### config.mk
export PLATFORM = asap7
export DESIGN_NAME = instr_mem_loader
export DESIGN_NICKNAME = d
export VERILOG_FILES = /design/src/rtl/instr_mem_loader_pkg.sv /design/src/rtl/instr_mem_loader.sv
export SDC_FILE = /design/constraint.sdc
export NUM_CORES = 1
export LEC_CHECK = 0
export BUFFER_PORTS_ARGS = -buffer_cell BUFx2_ASAP7_75t_R
export CAP_MARGIN = 20
export CORE_MARGIN = 2.5
export CORE_UTILIZATION = 35
export CORNER = TC
export DETAILED_ROUTE_END_ITERATION = 6
export GPL_TIMING_DRIVEN = 0
export HOLD_SLACK_MARGIN = 10.0
export SLEW_MARGIN = 20
export SYNTH_ARGS = -nofsm -noshare
export SYNTH_HDL_FRONTEND = slang
export SYNTH_SLANG_ARGS = --single-unit
### constraint.sdc
# times in ps, capacitances in fF
create_clock -name clk -period 520 [get_ports clk]
set_input_delay 78 -clock clk [delete_from_list [all_inputs] [get_ports clk]]
set_output_delay 78 -clock clk [all_outputs]
set_load 1 [all_outputs]
### src/rtl/instr_mem_loader_pkg.sv
// Shared widths, window geometry and FSM encoding for the instruction-memory loader.
package instr_mem_loader_pkg;

  // Defaults mirroring the wasm instruction-BRAM geometry.
  localparam int INSTR_LOG2_BRAM_DEPTH = 8;
  localparam int INSTR_BRAM_WIDTH      = 8;
  localparam int INSTR_BRAM_DEPTH      = 256;
  localparam int WRITE_WINDOW_SIZE     = 4;
  localparam int LOG_WRITE_WINDOW_SIZE = 2;
  localparam int BYTE_COUNT_WIDTH      = 16;

  typedef enum logic [1:0] {
    S_IDLE  = 2'd0,
    S_FILL  = 2'd1,
    S_WRITE = 2'd2
  } state_e;

endpackage

### src/rtl/instr_mem_loader.sv
// Instruction-memory loader: packs a byte stream into write windows and
// issues one window write per window into the instruction BRAM, starting at
// a programmable base address. Loads that would run past the end of the
// BRAM are rejected up front and flagged.
module instr_mem_loader
  import instr_mem_loader_pkg::*;
#(
  parameter int ADDR_WIDTH = INSTR_LOG2_BRAM_DEPTH,
  parameter int DATA_WIDTH = INSTR_BRAM_WIDTH,
  parameter int DEPTH      = INSTR_BRAM_DEPTH,
  parameter int WINDOW     = WRITE_WINDOW_SIZE,
  parameter int LOG_WINDOW = LOG_WRITE_WINDOW_SIZE
) (
  input  logic                         clk,
  input  logic                         rst_n,
  input  logic                         start,
  input  logic [ADDR_WIDTH-1:0]        base_addr,
  input  logic [BYTE_COUNT_WIDTH-1:0]  byte_count,
  input  logic                         s_valid,
  input  logic [DATA_WIDTH-1:0]        s_data,
  output logic                         s_ready,
  output logic                         we,
  output logic [ADDR_WIDTH-1:0]        wr_addr,
  output logic [WINDOW*DATA_WIDTH-1:0] wr_data,
  output logic [LOG_WINDOW-1:0]        wr_shift_minusone,
  output logic [ADDR_WIDTH-1:0]        write_pointer_out,
  output logic                         busy,
  output logic                         done,
  output logic                         err_overflow
);

  // fill_cnt must be able to hold WINDOW itself, hence one extra bit.
  localparam int                CNT_W       = LOG_WINDOW + 1;
  localparam logic [CNT_W-1:0]  FULL_CNT    = CNT_W'(WINDOW);
  localparam int                END_W       = BYTE_COUNT_WIDTH + 1;
  localparam logic [END_W-1:0]  DEPTH_LIMIT = END_W'(DEPTH);

  state_e                              state;
  logic [ADDR_WIDTH-1:0]               write_pointer;
  logic [BYTE_COUNT_WIDTH-1:0]         remaining;
  logic [CNT_W-1:0]                    fill_cnt;
  logic [WINDOW-1:0][DATA_WIDTH-1:0]   lanes;
  logic [WINDOW-1:0][DATA_WIDTH-1:0]   next_lanes;
  logic [END_W-1:0]                    session_end;
  logic                                accept;
  logic                                last_byte;

  // Session end computed one bit wider than byte_count so the range check cannot wrap.
  assign session_end = END_W'(base_addr) + END_W'(byte_count);

  // s_ready is only ever high in FILL, so this is the FILL-state accept.
  assign accept    = s_valid & s_ready;
  assign last_byte = (CNT_W'(fill_cnt + CNT_W'(1)) == FULL_CNT) ||
                     (remaining == BYTE_COUNT_WIDTH'(1));

  assign write_pointer_out = write_pointer;

  // Lane packer: current lanes with the incoming byte dropped into slot fill_cnt.
  always_comb begin
    // NOTE: default-assign every always_comb output first so no path leaves it unassigned (no latch).
    next_lanes = lanes;
    next_lanes[fill_cnt[LOG_WINDOW-1:0]] = s_data;
  end

  // Loader FSM: session setup, byte packing, window write and pointer advance.
  always_ff @(posedge clk or negedge rst_n) begin
    if (!rst_n) begin
      state             <= S_IDLE;
      write_pointer     <= '0;
      remaining         <= '0;
      fill_cnt          <= '0;
      // NOTE: the lane bank is a handful of flops, not a RAM, so it is reset with everything else.
      lanes             <= '0;
      s_ready           <= 1'b0;
      we                <= 1'b0;
      wr_addr           <= '0;
      wr_data           <= '0;
      wr_shift_minusone <= '0;
      busy              <= 1'b0;
      done              <= 1'b0;
      err_overflow      <= 1'b0;
    end else begin
      // NOTE: sequential state uses non-blocking assignments so every flop sees pre-edge values.
      done              <= 1'b0;
      we                <= 1'b0;
      wr_addr           <= '0;
      wr_data           <= '0;
      wr_shift_minusone <= '0;

      unique case (state)
        S_IDLE: begin
          if (start) begin
            err_overflow  <= 1'b0;
            write_pointer <= base_addr;
            remaining     <= byte_count;
            fill_cnt      <= '0;
            if (byte_count == '0) begin
              done <= 1'b1;
            end else if (session_end > DEPTH_LIMIT) begin
              err_overflow <= 1'b1;
              done         <= 1'b1;
            end else begin
              state   <= S_FILL;
              s_ready <= 1'b1;
              busy    <= 1'b1;
            end
          end
        end

        S_FILL: begin
          if (accept) begin
            lanes     <= next_lanes;
            fill_cnt  <= CNT_W'(fill_cnt + CNT_W'(1));
            remaining <= remaining - BYTE_COUNT_WIDTH'(1);
            if (last_byte) begin
              // Present the completed window directly from the packer so we
              // rises exactly one cycle after the final byte is accepted.
              state             <= S_WRITE;
              s_ready           <= 1'b0;
              we                <= 1'b1;
              wr_addr           <= write_pointer;
              wr_data           <= next_lanes;
              wr_shift_minusone <= fill_cnt[LOG_WINDOW-1:0];
            end
          end
        end

        S_WRITE: begin
          write_pointer <= write_pointer + ADDR_WIDTH'(fill_cnt);
          lanes         <= '0;
          fill_cnt      <= '0;
          if (remaining == '0) begin
            state <= S_IDLE;
            busy  <= 1'b0;
            done  <= 1'b1;
          end else begin
            state   <= S_FILL;
            s_ready <= 1'b1;
          end
        end

        default: begin
          state   <= S_IDLE;
          s_ready <= 1'b0;
          busy    <= 1'b0;
        end
      endcase
    end
  end

endmodule

==> metrics.md, run 1 <==
| Metric | Value |
|---|---|
| Routed len/inst | approximately 2.1 µm |
| CTS tree | built |
| Grt total ovfl | 0 |
| Setup TNS Final | 0 ps |
| Vias after detailed routing | 6360 |
| Initial drt markers | ~120 |
| Core area | between 200 and 250 µm² |
| RePlAce Congestion | about 0.55 |
| Setup Skew | roughly 7.7 ps |
| Classification of the worst setup path | reg -> reg |
| Unrepaired setup endpoints after global routing | no |
| Initial core utilization | between 30% and 40% |
| Post-CTS setup buffer count | 0 |
| Clk sink count | about 110 |
| Hold WC Path Type | in -> async |
| Outcome | complete, no violations |
| Final Hold Viols | 0 |
| Final Slew Violations | 0 |
| P&R area growth vs syn | 19.43% |
| Number of hold buffers added after cts | 0 |
| Max-Cap Viols | 0 |
| Die Y | 20.98 µm |
| Final HPWL DP | 1555 µm |
| Root Driver | BUFx4 |
| Distinct cells, synth | between 40 and 50 |
| Hold slack | between 20 and 30 ps |
| Setup-violating endpoint count in the final report | 0 |
| Share of cells above drive strength 1 | between 30% and 40% |
| Leak pwr | between 70 and 80 nW |
| Vias per cell | between 6 and 7 |
| Syn avg cell area | 0.1437 µm² |
| Crit path required time | 572 ps |
| #FFs+latches synth | around 110 |
| Final-stage net count | 864 |
| CTS clk-pin slew, worst paths | 36 ps |
| Mapped Area | about 89 µm² |
| Most frequent cells in the layout | DFFASRHQNx1, TIEHIx1, BUFx2, INVx1, NAND2x1 |
| Crit-path max FO | 10 |
| PwrDens | 4100 nW/µm² |
| Number of global-route vias before repair | approximately 5500 |
| Share of the synthesized area in the top cell type | between 40% and 50% |
| Global-route wire length before repair | approximately 3000 µm |
| Main synth FF type | DFFASRHQNx1 |
| Area leader, netlist | DFFASRHQNx1 |
| Critical Path Source Type | flip-flop |
| Largest net degree at the start of global routing | 46 |
| Worst EP arrival | between 400 and 500 ps |
| Yosys warns | 1 |
| Final worst-path cycle share | a little over two thirds |
| Slew at the pin closest to its max-slew limit | roughly 87 ps |
| DR pass1 iterations | 4 |
| Num rows | 58 |
| Io pins | about 90 |
| Worst setup EP type | flip-flop |
| DRC violations left | 0 |
| Total routed wirelength | 2007 µm |
| Relative slew slack | 72.74% |
| Register area share after synthesis | a little under half |
| Max Clock Freq | 2723 MHz |
| IO buf count | 83 |
| Worst-Skew Late Latency | 71 ps |
| Die width | approximately 21 µm |
| Top post-synthesis cells by area | DFFASRHQNx1, OA211x2, NAND2x1 |
| Crit path time final | 367.2 ps |
| GRT Util Overall | 5.416% |
| Die ar. | between 400 and 500 µm² |
| Number of buffers created by CTS | 9 |
| Mapped Cells | 622 |
| # diodes | 0 |
| Htree depth | 3 |
| Share of synthesized registers carrying an async set or reset | 100.0% |
| Clock Tree Buf Depth | 2 |
| Cts repair resizes | 0 |
| VDD IR-drop max | 1161 µV |
| Antenna viol nets, final | 0 |
-- state kept, by name, indices dropped and copies added (netlist names) --
signal / count
s_ready: 1
err_overflow: 1
fill_cnt: 3
remaining: 16
state: 2
wr_data: 32
wr_shift_minusone: 2
wr_addr: 8
lanes: 32
we: 1
busy: 1
write_pointer_out: 8
done: 1
-- worst paths after layout --
check,end,start,cells after the start,slack (ps)
setup / recovery,lanes[23]$_DFFE_PN0P_,state[0]$_DFFE_PN0P_,11,153
hold / removal,wr_data[24]$_DFF_PN0_,rst_n,2,27
setup reg to reg,lanes[23]$_DFFE_PN0P_,state[0]$_DFFE_PN0P_,11,153
hold reg to reg,write_pointer_out[1]$_DFFE_PN0P_,write_pointer_out[1]$_DFFE_PN0P_,1,57
max in group asynchronous,err_overflow$_DFFE_PN0P_,rst_n,4,361
min in group clk,remaining[12]$_DFFE_PN0P_,byte_count[12],3,29
-- through the flow --
stage / total power, mW / utilization (%) / cell area [µm²] / std cells / worst slack (ps)
after floorplan: 0.2723 / - / 94.06 / 729 / 161.3
after global placement: 0.3008 / 41.48 / 103.5 / 928 / 125.7
after detailed placement: 0.3031 / 41.80 / 104.3 / 930 / 125.1
after CTS: 0.4416 / 42.76 / 106.7 / 946 / 155.2
after global routing: 0.4563 / 42.79 / 106.7 / 947 / 139.7
final: 0.4376 / 42.79 / 106.7 / 947 / 152.8
-- worst max-delay path, stage by stage (launching register included) --
cell	delay, ps
DFFASRHQNx1	62
BUFx2	35
INVx2	24
AND2x2	27
AND3x1	24
BUFx3	26
INVx1	18
OR2x2	26
BUFx3	26
BUFx2	36
NAND2x1	15
OA211x2	28
-- synthesized netlist by cell type, types with 4 or more instances --
master / count
DFFASRHQNx1: 108
INVx1: 91
NAND2x1: 82
OA211x2: 70
AO21x1: 37
AND3x1: 33
BUFx2: 24
AND2x2: 12
NOR2x1: 12
OA21x2: 12
OR2x2: 12
OAI21x1: 11
OR3x1: 11
AO32x1: 10
BUFx3: 9
AO22x1: 8
AOI21x1: 8
AOI22x1: 8
BUFx6f: 6
XOR2x2: 6
OR4x1: 5
AND5x1: 4
-- metal layers --
metal / up-vias / routed length, µm / GRT usage (%)
M4: 39 / 208 / 2.273
M6: 0 / 0 / 0
M5: 0 / 56 / 1.183
M3: 344 / 925 / 10.33
M1: 2422 / - / -
M2: 3555 / 817 / 12.71
M7: - / 0 / 0
-- power breakdown --
group	total, mW	internal [mW]	switching [mW]
combinational	0.112	0.0494	0.0627
clock	0.141	0.0474	0.0931
sequential	0.185	0.170	0.0151
-- logic make-up (layout without fill, tap and decap cells) --
group	Yosys count	count (layout)	share of synthesized area, %
other	1	108	0.04894
adders and majority gates	6	6	1.060
DFF	108	108	45.81
and+or+nand+nor	183	183	18.81
buffers and inverters	134	236	8.711
xor gates and xnor gates	11	11	2.023
AOI/OAI and AO/OA	179	179	23.54
-- layout make-up --
cell class / instances / area, µm²
fillers: 1330 / 142.7
flip-flops and latches: 108 / 40.94
multi-input cells: 379 / 40.61
repair buffers: 86 / 6.911
tie cells: 108 / 4.724
inverters: 92 / 4.039
plain buffers: 42 / 3.747
well taps: 116 / 3.383
clock inverters: 6 / 1.298
clock buffers: 10 / 1.094
Power figures use the tool's default switching activity.
==> inputs of run 2 (changes only) <==
--- a/config.mk
+++ b/config.mk
@@ -5,6 +5,7 @@
 export SDC_FILE = /design/constraint.sdc
 export NUM_CORES = 1
 export LEC_CHECK = 0
+export ABC_AREA = 1
 export BUFFER_PORTS_ARGS = -buffer_cell BUFx2_ASAP7_75t_R
 export CAP_MARGIN = 20
 export CORE_MARGIN = 2.5
==> constraint.sdc (replaced) <==
# times in ps, capacitances in fF
create_clock -name clk -period 341 [get_ports clk]
set_input_delay 51.15 -clock clk [delete_from_list [all_inputs] [get_ports clk]]
set_output_delay 51.15 -clock clk [all_outputs]
set_load 1 [all_outputs]
==> run 2 against run 1 <==
Combinational power increased to 6.2 times the previous value. Final cell count increased by 8.8%. Sequential power increased to 2.8 times the previous value. Die area increased by 2.7%. Global-route usage decreased by 0.13 points. Routed wire length decreased by 1.6%. Synthesized cell count increased by 11%. Clock power increased by 56%. Area after synthesis increased by 3.5%. Highest routed layer unchanged.
==> metrics.md, run 2 <==
| Metric | Value |
|---|---|
| Yosys warns | 1 (unchanged) |
| Worst setup EP type | flip-flop (unchanged) |
| DR top layer | M5 (unchanged) |
| Total routed wirelength | 1975 µm (was 2007 µm) |
| DRC violations left | 0 (unchanged) |
| Synth cell count leaders | INVx1, DFFASRHQNx1, NOR2x1, AO21x1, AND2x2 (was DFFASRHQNx1, INVx1, NAND2x1, OA211x2, AO21x1) |
| Cell family with most CP delay | simple AND/OR/NAND/NOR gates (was buffers and inverters) |
| Slowest cell on the critical path | DFFASRHQNx1 (unchanged) |
| M4 WL | 153 µm (was 208 µm) |
| Critical path buffer and inverter count | 2 (was 6) |
| Worst setup margin | 6.362 ps (was 152.8 ps) |
| PwrDens | 12900 nW/µm² (was 4100 nW/µm²) |
| Number of global-route vias before repair | 5871 (was 5457) |
| Multi-input logic area | 43.42 µm² (was 40.61 µm²) |
| Max Clock Freq | 2988 MHz (was 2723 MHz) |
| Antenna viol nets, final | 0 (unchanged) |
| RePlAce Congestion | 0.5565 (was 0.5465) |
| Hold WC Path Type | in -> reg (was in -> async) |
| Routed len/inst | 1.917 µm (was 2.119 µm) |
| Share of synthesized registers carrying an async set or reset | 100.0% (unchanged) |
| Finished Layout Cells | 1030 (was 947) |
| Crit path time final | 334.6 ps (was 367.2 ps) |
| Clock network fraction of design power | 15.3% (was 32.1%) |
| Unrepaired setup endpoints after global routing | yes (was no) |
| Sequential Power Share | 36.1% (was 42.3%) |
| Crit-path max FO | 3 (was 10) |
| VDD IR-drop max | 3960 µV (was 1161 µV) |
| Slew at the pin closest to its max-slew limit | 111.2 ps (was 87.23 ps) |
| Most frequent cell after synthesis | INVx1 (was DFFASRHQNx1) |
| Io pins | 91 (unchanged) |
| Htree depth | 3 (unchanged) |
| Final worst-path cycle share | 98.13% (was 70.61%) |
| Leak pwr | 74.39 nW (was 76.97 nW) |
| Comb pwr share | 48.6% (was 25.6%) |
| Share of cells above drive strength 1 | 25.99% (was 33.21%) |
| Share of the synthesized area in the top cell type | 44.24% (was 45.81%) |
| Vias after detailed routing | 6307 (was 6360) |
| M2 Wirelength | 794 µm (was 817 µm) |
| Clk sink count | 108 (unchanged) |
| Initial core utilization | 35.86% (was 35.83%) |
| Core area | 258.1 µm² (was 249.5 µm²) |
| Outcome | complete, no violations (unchanged) |
| CTS clk-pin slew, worst paths | 32 ps (was 36 ps) |
| Global-route wire length before repair | 3109 µm (was 3047 µm) |
| Root Driver | BUFx4 (unchanged) |
| GRT Util Overall | 5.282% (was 5.416%) |
| Fill count | 1424 (was 1330) |
| DR pass1 iterations | 3 (was 4) |
| IO buf count | 86 (was 83) |
| Final Slew Violations | 0 (unchanged) |
| Worst EP arrival | 389 ps (was 419 ps) |
| Mapped Area | 92.54 µm² (was 89.38 µm²) |
| P&R area growth vs syn | 20.31% (was 19.43%) |
| Largest net degree at the start of global routing | 48 (was 46) |
| Setup Skew | 5.751 ps (was 7.722 ps) |
| # diodes | 0 (unchanged) |
| CTS tree | built (unchanged) |
| Tot Pwr | 1.436 mW (was 0.4376 mW) |
| Final Hold Viols | 0 (unchanged) |
| Worst-path cell chain | BUFx6f -> NOR2x2 -> FAx1 -> INVx1 -> FAx1 -> NOR2x1 -> AND2x4 -> NAND2x2 -> NOR2x1 -> XOR2x2 -> NAND2x1 -> AO32x1 (was BUFx2 -> INVx2 -> AND2x2 -> AND3x1 -> BUFx3 -> INVx1 -> OR2x2 -> BUFx3 -> BUFx2 -> NAND2x1 -> OA211x2) |
| Distinct cells, synth | 38 (was 46) |
| Most frequent cells in the layout | INVx1, DFFASRHQNx1, TIEHIx1, BUFx2, NOR2x1 (was DFFASRHQNx1, TIEHIx1, BUFx2, INVx1, NAND2x1) |
| Initial drt markers | 117 (was 124) |
| Max-Cap Viols | 0 (unchanged) |
| Top post-synthesis cells by area | DFFASRHQNx1, NOR2x1, AO21x1 (was DFFASRHQNx1, OA211x2, NAND2x1) |
| Critical Path Source Type | flip-flop (unchanged) |
| Number of buffers created by CTS | 9 (unchanged) |
| Register area share after synthesis | 44.24% (was 45.81%) |
| Crit path largest cell delay | 68 ps (was 62 ps) |
| M3 wire length | 990 µm (was 925 µm) |
| Num rows | 59 (was 58) |
| Die width | 21.26 µm (was 20.98 µm) |
| Worst-Skew Late Latency | 69 ps (was 71 ps) |
| #FFs+latches synth | 108 (unchanged) |
| Clock Tree Buf Depth | 2 (unchanged) |
| Final-stage net count | 945 (was 864) |
| Net Sw Frac | 42.34% (was 39.04%) |
| Grt total ovfl | 0 (unchanged) |
| Most common cell after layout, fill and taps aside | INVx1 |
| Syn avg cell area | 0.1343 µm² (was 0.1437 µm²) |
| # placed instances | 1002 (was 930) |
| Crit path required time | 395 ps (was 572 ps) |
| Classification of the worst setup path | reg -> reg (unchanged) |
| Internal power | 0.8282 mW (was 0.2667 mW) |
| Die ar. | 452.0 µm² (was 440.1 µm²) |
| Register Area | 40.94 µm² (unchanged) |
| Top Registers | lanes x32, wr_data x32, remaining x16 (unchanged) |
| Switching power | 0.6082 mW (was 0.1709 mW) |
| Mapped Cells | 689 (was 622) |
| Vias per cell | 6.123 (was 6.716) |
| Die Y | 21.26 µm (was 20.98 µm) |
| Area leader, netlist | DFFASRHQNx1 (unchanged) |
| Relative slew slack | 65.26% (was 72.74%) |
| Main synth FF type | DFFASRHQNx1 (unchanged) |
| Pre-CTS WS | -45.00 ps (was 125.1 ps) |
| Final HPWL DP | 1605 µm (was 1555 µm) |
| Setup-violating endpoint count in the final report | 0 (unchanged) |
[run 2: cell count changes in the layout (fill, tap and decap cells not counted), sizes merged, moves of 7 or more]
cell	previous run	this run
AO22	9	18
AOI21	8	21
AND3	34	15
OR2	12	1
NOR2	12	91
AO21	37	78
AND2	12	43
OA211	70	2
INV	95	140
NAND2	82	37
OAI21	11	36
XNOR2	2	9
[run 2: final timing paths]
check / startpoint / to / slack, ps / cells past startpoint
max: fill_cnt[0]$_DFFE_PN0P_ / write_pointer_out[7]$_DFFE_PN0P_ / 6 / 12
min: byte_count[7] / remaining[7]$_DFFE_PN0P_ / 19 / 4
max reg2reg: fill_cnt[0]$_DFFE_PN0P_ / write_pointer_out[7]$_DFFE_PN0P_ / 6 / 12
min reg2reg: lanes[16]$_DFFE_PN0P_ / lanes[16]$_DFFE_PN0P_ / 55 / 1
max in group asynchronous: rst_n / busy$_DFFE_PN0P_ / 240 / 5
min in group asynchronous: rst_n / wr_data[13]$_DFF_PN0_ / 25 / 4
[run 2: layout make-up]
cell class	instances	share of cell area [%]
tie cells	108	4.243
multi-input cells	417	39.00
flip-flops and latches	108	36.77
well taps	118	3.091
repair buffers	100	7.216
clock buffers	12	1.323
clock inverters	4	0.6155
plain buffers	26	2.266
inverters	137	5.474
[run 2: per-stage QoR]
stage	area [µm²]	util, %	hold WS (ps)	TNS, ps
finish	111.3	43.14	19.45	0
global route	111.3	43.14	14.63	-12.55
CTS	110.9	42.98	10.13	0
detailed placement	107.8	41.77	56.63	-718.0
global placement	107.0	41.47	55.94	-762.6
floorplan	97.31	-	29.99	-11.02
[run 2: logic make-up after synthesis]
| group | after synthesis | synth area share (%) |
|---|---|---|
| and+or+nand+nor | 214 | 22.03 |
| AOI/OAI and AO/OA | 183 | 21.03 |
| buffers and inverters | 163 | 9.044 |
| DFF | 108 | 44.24 |
| xor gates and xnor gates | 18 | 3.167 |
| adders and majority gates | 2 | 0.4412 |
| other | 1 | 0.04727 |
[run 2: worst register-to-register path: stages, from the launching register on]
cell	delay (ps)
DFFASRHQNx1	68
BUFx6f	23
NOR2x2	12
FAx1	25
INVx1	17
FAx1	31
NOR2x1	25
AND2x4	26
NAND2x2	13
NOR2x1	17
XOR2x2	30
NAND2x1	10
AO32x1	25
[run 2: power groups by stage]
stage	sequential, mW	clock (mW)	combinational (mW)
final	0.518	0.220	0.699
after detailed placement	0.529	0	0.682
after CTS	0.519	0.224	0.697
after floorplan	0.519	0	0.568
after global routing	0.525	0.235	0.743
after global placement	0.527	0	0.674
[run 2: what timing repair did]
action	4_1_cts	5_1_grt
setup buffers	5	2
hold buffers	4	1
resized for setup	7	5
setup endpoints to repair	26	16
endpoints found under the hold margin	28	5
pin swaps	3	4
[run 2: layer usage]
layer	up-vias	GRT usage (%)
M4	49	1.870
M3	266	10.93
M5	0	1.071
M2	3484	11.73
M7	-	0
M6	0	0
M1	2508	-
==> inputs of run 3 (changes only) <==
--- a/config.mk
+++ b/config.mk
@@ -5,7 +5,7 @@
 export SDC_FILE = /design/constraint.sdc
 export NUM_CORES = 1
 export LEC_CHECK = 0
-export ABC_AREA = 1
+export ABC_AREA = 0
 export BUFFER_PORTS_ARGS = -buffer_cell BUFx2_ASAP7_75t_R
 export CAP_MARGIN = 20
 export CORE_MARGIN = 2.5
==> constraint.sdc (replaced) <==
# times in ps, capacitances in fF
create_clock -name clk -period 275 [get_ports clk]
set_input_delay 41.25 -clock clk [delete_from_list [all_inputs] [get_ports clk]]
set_output_delay 41.25 -clock clk [all_outputs]
set_load 1 [all_outputs]
==> run 3 against run 2 <==
The flow now finishes with violations (setup timing). Critical path depth decreased by 2. Die area decreased by 2.6%. First-iteration DRC count increased by 42%. Non-clock buffer count increased by 86. Final cell count increased by 0.19%. Utilization increased by 5.2 points. Count of clock-buffer cells in the layout decreased by 2. Power decreased by 38%. Combinational power decreased by 59%. Routed wire length increased by 10%. Sequential power decreased by 34%. Design area increased by 8.3%. Largest cell class unchanged. Largest power group is now sequential cells. Highest routed layer unchanged.
==> metrics.md, run 3 (synthesis gave the netlist of run 1 again) <==
| Metric | Value |
|---|---|
| Pre-CTS WS | -83.58 ps (was -45.00 ps) |
| Share of cells above drive strength 1 | 42.58% (was 25.99%) |
| Root Driver | BUFx4 (unchanged) |
| Max Clock Freq | 3246 MHz (was 2988 MHz) |
| Die width | 20.98 µm (was 21.26 µm) |
| Fill count | 1285 (was 1424) |
| Worst setup EP type | flip-flop (unchanged) |
| VDD IR-drop max | 2443 µV (was 3960 µV) |
| Failing checks | setup timing |
| Fin util | 48.33% (was 43.14%) |
| RePlAce Congestion | 0.5556 (was 0.5565) |
| M4 WL | 222 µm (was 153 µm) |
| Total routed wirelength | 2174 µm (was 1975 µm) |
| Worst R2R Path Depth | 10 (was 12) |
| Worst-Skew Late Latency | 71 ps (was 69 ps) |
| Worst setup margin | -33.08 ps (was 6.362 ps) |
| DRC violations left | 0 (unchanged) |
| Clock Tree Buf Depth | 2 (unchanged) |
| Antenna viol nets, final | 0 (unchanged) |
| Max-Cap Viols | 0 (unchanged) |
| Final-stage net count | 949 (was 945) |
| Final Hold Viols | 0 (unchanged) |
| Vias per cell | 6.545 (was 6.123) |
| CP Capture Point | write_pointer_out[6]$_DFFE_PN0P_ (was write_pointer_out[7]$_DFFE_PN0P_) |
| Initial core utilization | 35.83% (was 35.86%) |
| Num rows | 58 (was 59) |
| Htree depth | 3 (unchanged) |
| Slew at the pin closest to its max-slew limit | 119.8 ps (was 111.2 ps) |
| Setup Skew | 6.996 ps (was 5.751 ps) |
| DR top layer | M5 (unchanged) |
| Setup-violating endpoint count in the final report | 82 (was 0) |
| Crit path time final | 308.1 ps (was 334.6 ps) |
| Vias after detailed routing | 6754 (was 6307) |
| RR Startpoint | fill_cnt[1]$_DFFE_PN0P_ (was fill_cnt[0]$_DFFE_PN0P_) |
| Relative slew slack | 62.56% (was 65.26%) |
| Classification of the worst setup path | reg -> reg (unchanged) |
| Initial drt markers | 166 (was 117) |
| P&R area growth vs syn | 34.89% (was 20.31%) |
| # diodes | 0 (unchanged) |
| Crit-path max FO | 3 (unchanged) |
| Worst EP arrival | 361 ps (was 389 ps) |
| Number of buffers created by CTS | 9 (unchanged) |
| PwrDens | 7423 nW/µm² (was 12900 nW/µm²) |
| Routed len/inst | 2.107 µm (was 1.917 µm) |
| M2 Wirelength | 851 µm (was 794 µm) |
| CTS clk-pin slew, worst paths | 33 ps (was 32 ps) |
| Top Registers | lanes x32, wr_data x32, remaining x16 (unchanged) |
| IO buf count | 83 (was 86) |
| Hold path startpoint | base_addr[6] (was byte_count[7]) |
| Most frequent cells in the layout | BUFx2, DFFASRHQNx1, TIEHIx1, INVx1, OA211x2 (was INVx1, DFFASRHQNx1, TIEHIx1, BUFx2, NOR2x1) |
| Final worst-path cycle share | 112.0% (was 98.13%) |
| Io pins | 91 (unchanged) |
| M3 wire length | 1040 µm (was 990 µm) |
| Reg-to-reg setup timing slack | -33 ps (was 6 ps) |
| Hold WC Path Type | in -> reg (unchanged) |
| Clk sink count | 108 (unchanged) |
| Core area | 249.5 µm² (was 258.1 µm²) |
| Unrepaired setup endpoints after global routing | yes (unchanged) |
| Leak pwr | 106.2 nW (was 74.39 nW) |
| Grt total ovfl | 0 (unchanged) |
| Critical Path Source Type | flip-flop (unchanged) |
| Register Area | 40.94 µm² (unchanged) |
| CTS tree | built (unchanged) |
| Global-route wire length before repair | 3312 µm (was 3109 µm) |
| CP Launch Point | fill_cnt[1]$_DFFE_PN0P_ (was fill_cnt[0]$_DFFE_PN0P_) |
| Die ar. | 440.1 µm² (was 452.0 µm²) |
| Die Y | 20.98 µm (was 21.26 µm) |
| Most common cell after layout, fill and taps aside | BUFx2 (was INVx1) |
| Final Slew Violations | 0 (unchanged) |
| Hold slack | 14.36 ps (was 19.45 ps) |
| Outcome | finished with violations (was complete, no violations) |
| Crit path required time | 328 ps (was 395 ps) |
| DR pass1 iterations | 4 (was 3) |
| Largest net degree at the start of global routing | 32 (was 48) |
| Final HPWL DP | 1588 µm (was 1605 µm) |
| FF-to-FF End | write_pointer_out[6]$_DFFE_PN0P_ (was write_pointer_out[7]$_DFFE_PN0P_) |
| Multi-input logic area | 43.05 µm² (was 43.42 µm²) |
| GRT Util Overall | 5.901% (was 5.282%) |
| Number of global-route vias before repair | 5957 (was 5871) |
-- run 3: layout make-up --
class	instances	share of cell area, %
timing repair buffer	172	13.31
clock inverter	6	0.9070
inverter	92	3.519
clock buffer	10	0.9312
tap	116	2.806
tie	108	3.918
buffer	40	4.934
sequential	108	33.96
multi-input combinational	380	35.71
-- run 3: how the worst min path moves through the flow --
stage	depth (start not counted)	slack, ps	to
after floorplan	0	20	busy$_DFFE_PN0P_
after global placement	1	58	write_pointer_out[2]$_DFFE_PN0P_
final	4	14	write_pointer_out[6]$_DFFE_PN0P_
after global routing	3	10	remaining[2]$_DFFE_PN0P_
after CTS	2	10	wr_data[13]$_DFF_PN0_
after detailed placement	1	56	wr_data[12]$_DFF_PN0_
-- run 3: timing repair --
item,4_1_cts,5_1_grt
gates cloned,9,0
hold buffers,17,8
resized for setup,52,34
hold endpoints to repair,37,22
endpoints found under the setup margin,100,99
pin swaps,49,40
setup buffers,42,13
-- run 3: where the power goes --
group          switching [mW]  internal, mW
clock                   0.177        0.0926
combinational           0.146         0.138
sequential             0.0201         0.321
-- run 3: critical path, cell delays in order (launching register included) --
cell	delay [ps]
DFFASRHQNx1	65
BUFx6f	24
INVx5	9
FAx1	17
INVx1	18
FAx1	24
OR2x2	31
OR3x1	32
OR2x2	30
AO32x1	33
INVx1	9
-- run 3: routing by layer --
| layer | global-route usage, % | vias up |
|---|---|---|
| M7 | 0 | - |
| M6 | 0 | 0 |
| M5 | 1.302 | 0 |
| M4 | 2.371 | 45 |
| M3 | 11.66 | 362 |
| M2 | 13.45 | 3753 |
| M1 | - | 2594 |
-- run 3: metrics by stage --
stage	TNS [ps]	cell area, µm²	total power [mW]	instances
finish	-1095	120.6	0.8949	1032
global route	-1707	120.6	0.9302	1032
CTS	-1195	117.5	0.8876	1013
detailed placement	-2209	107.4	0.5870	931
global placement	-2161	106.4	0.5820	928
floorplan	-517.6	97.02	0.5281	729
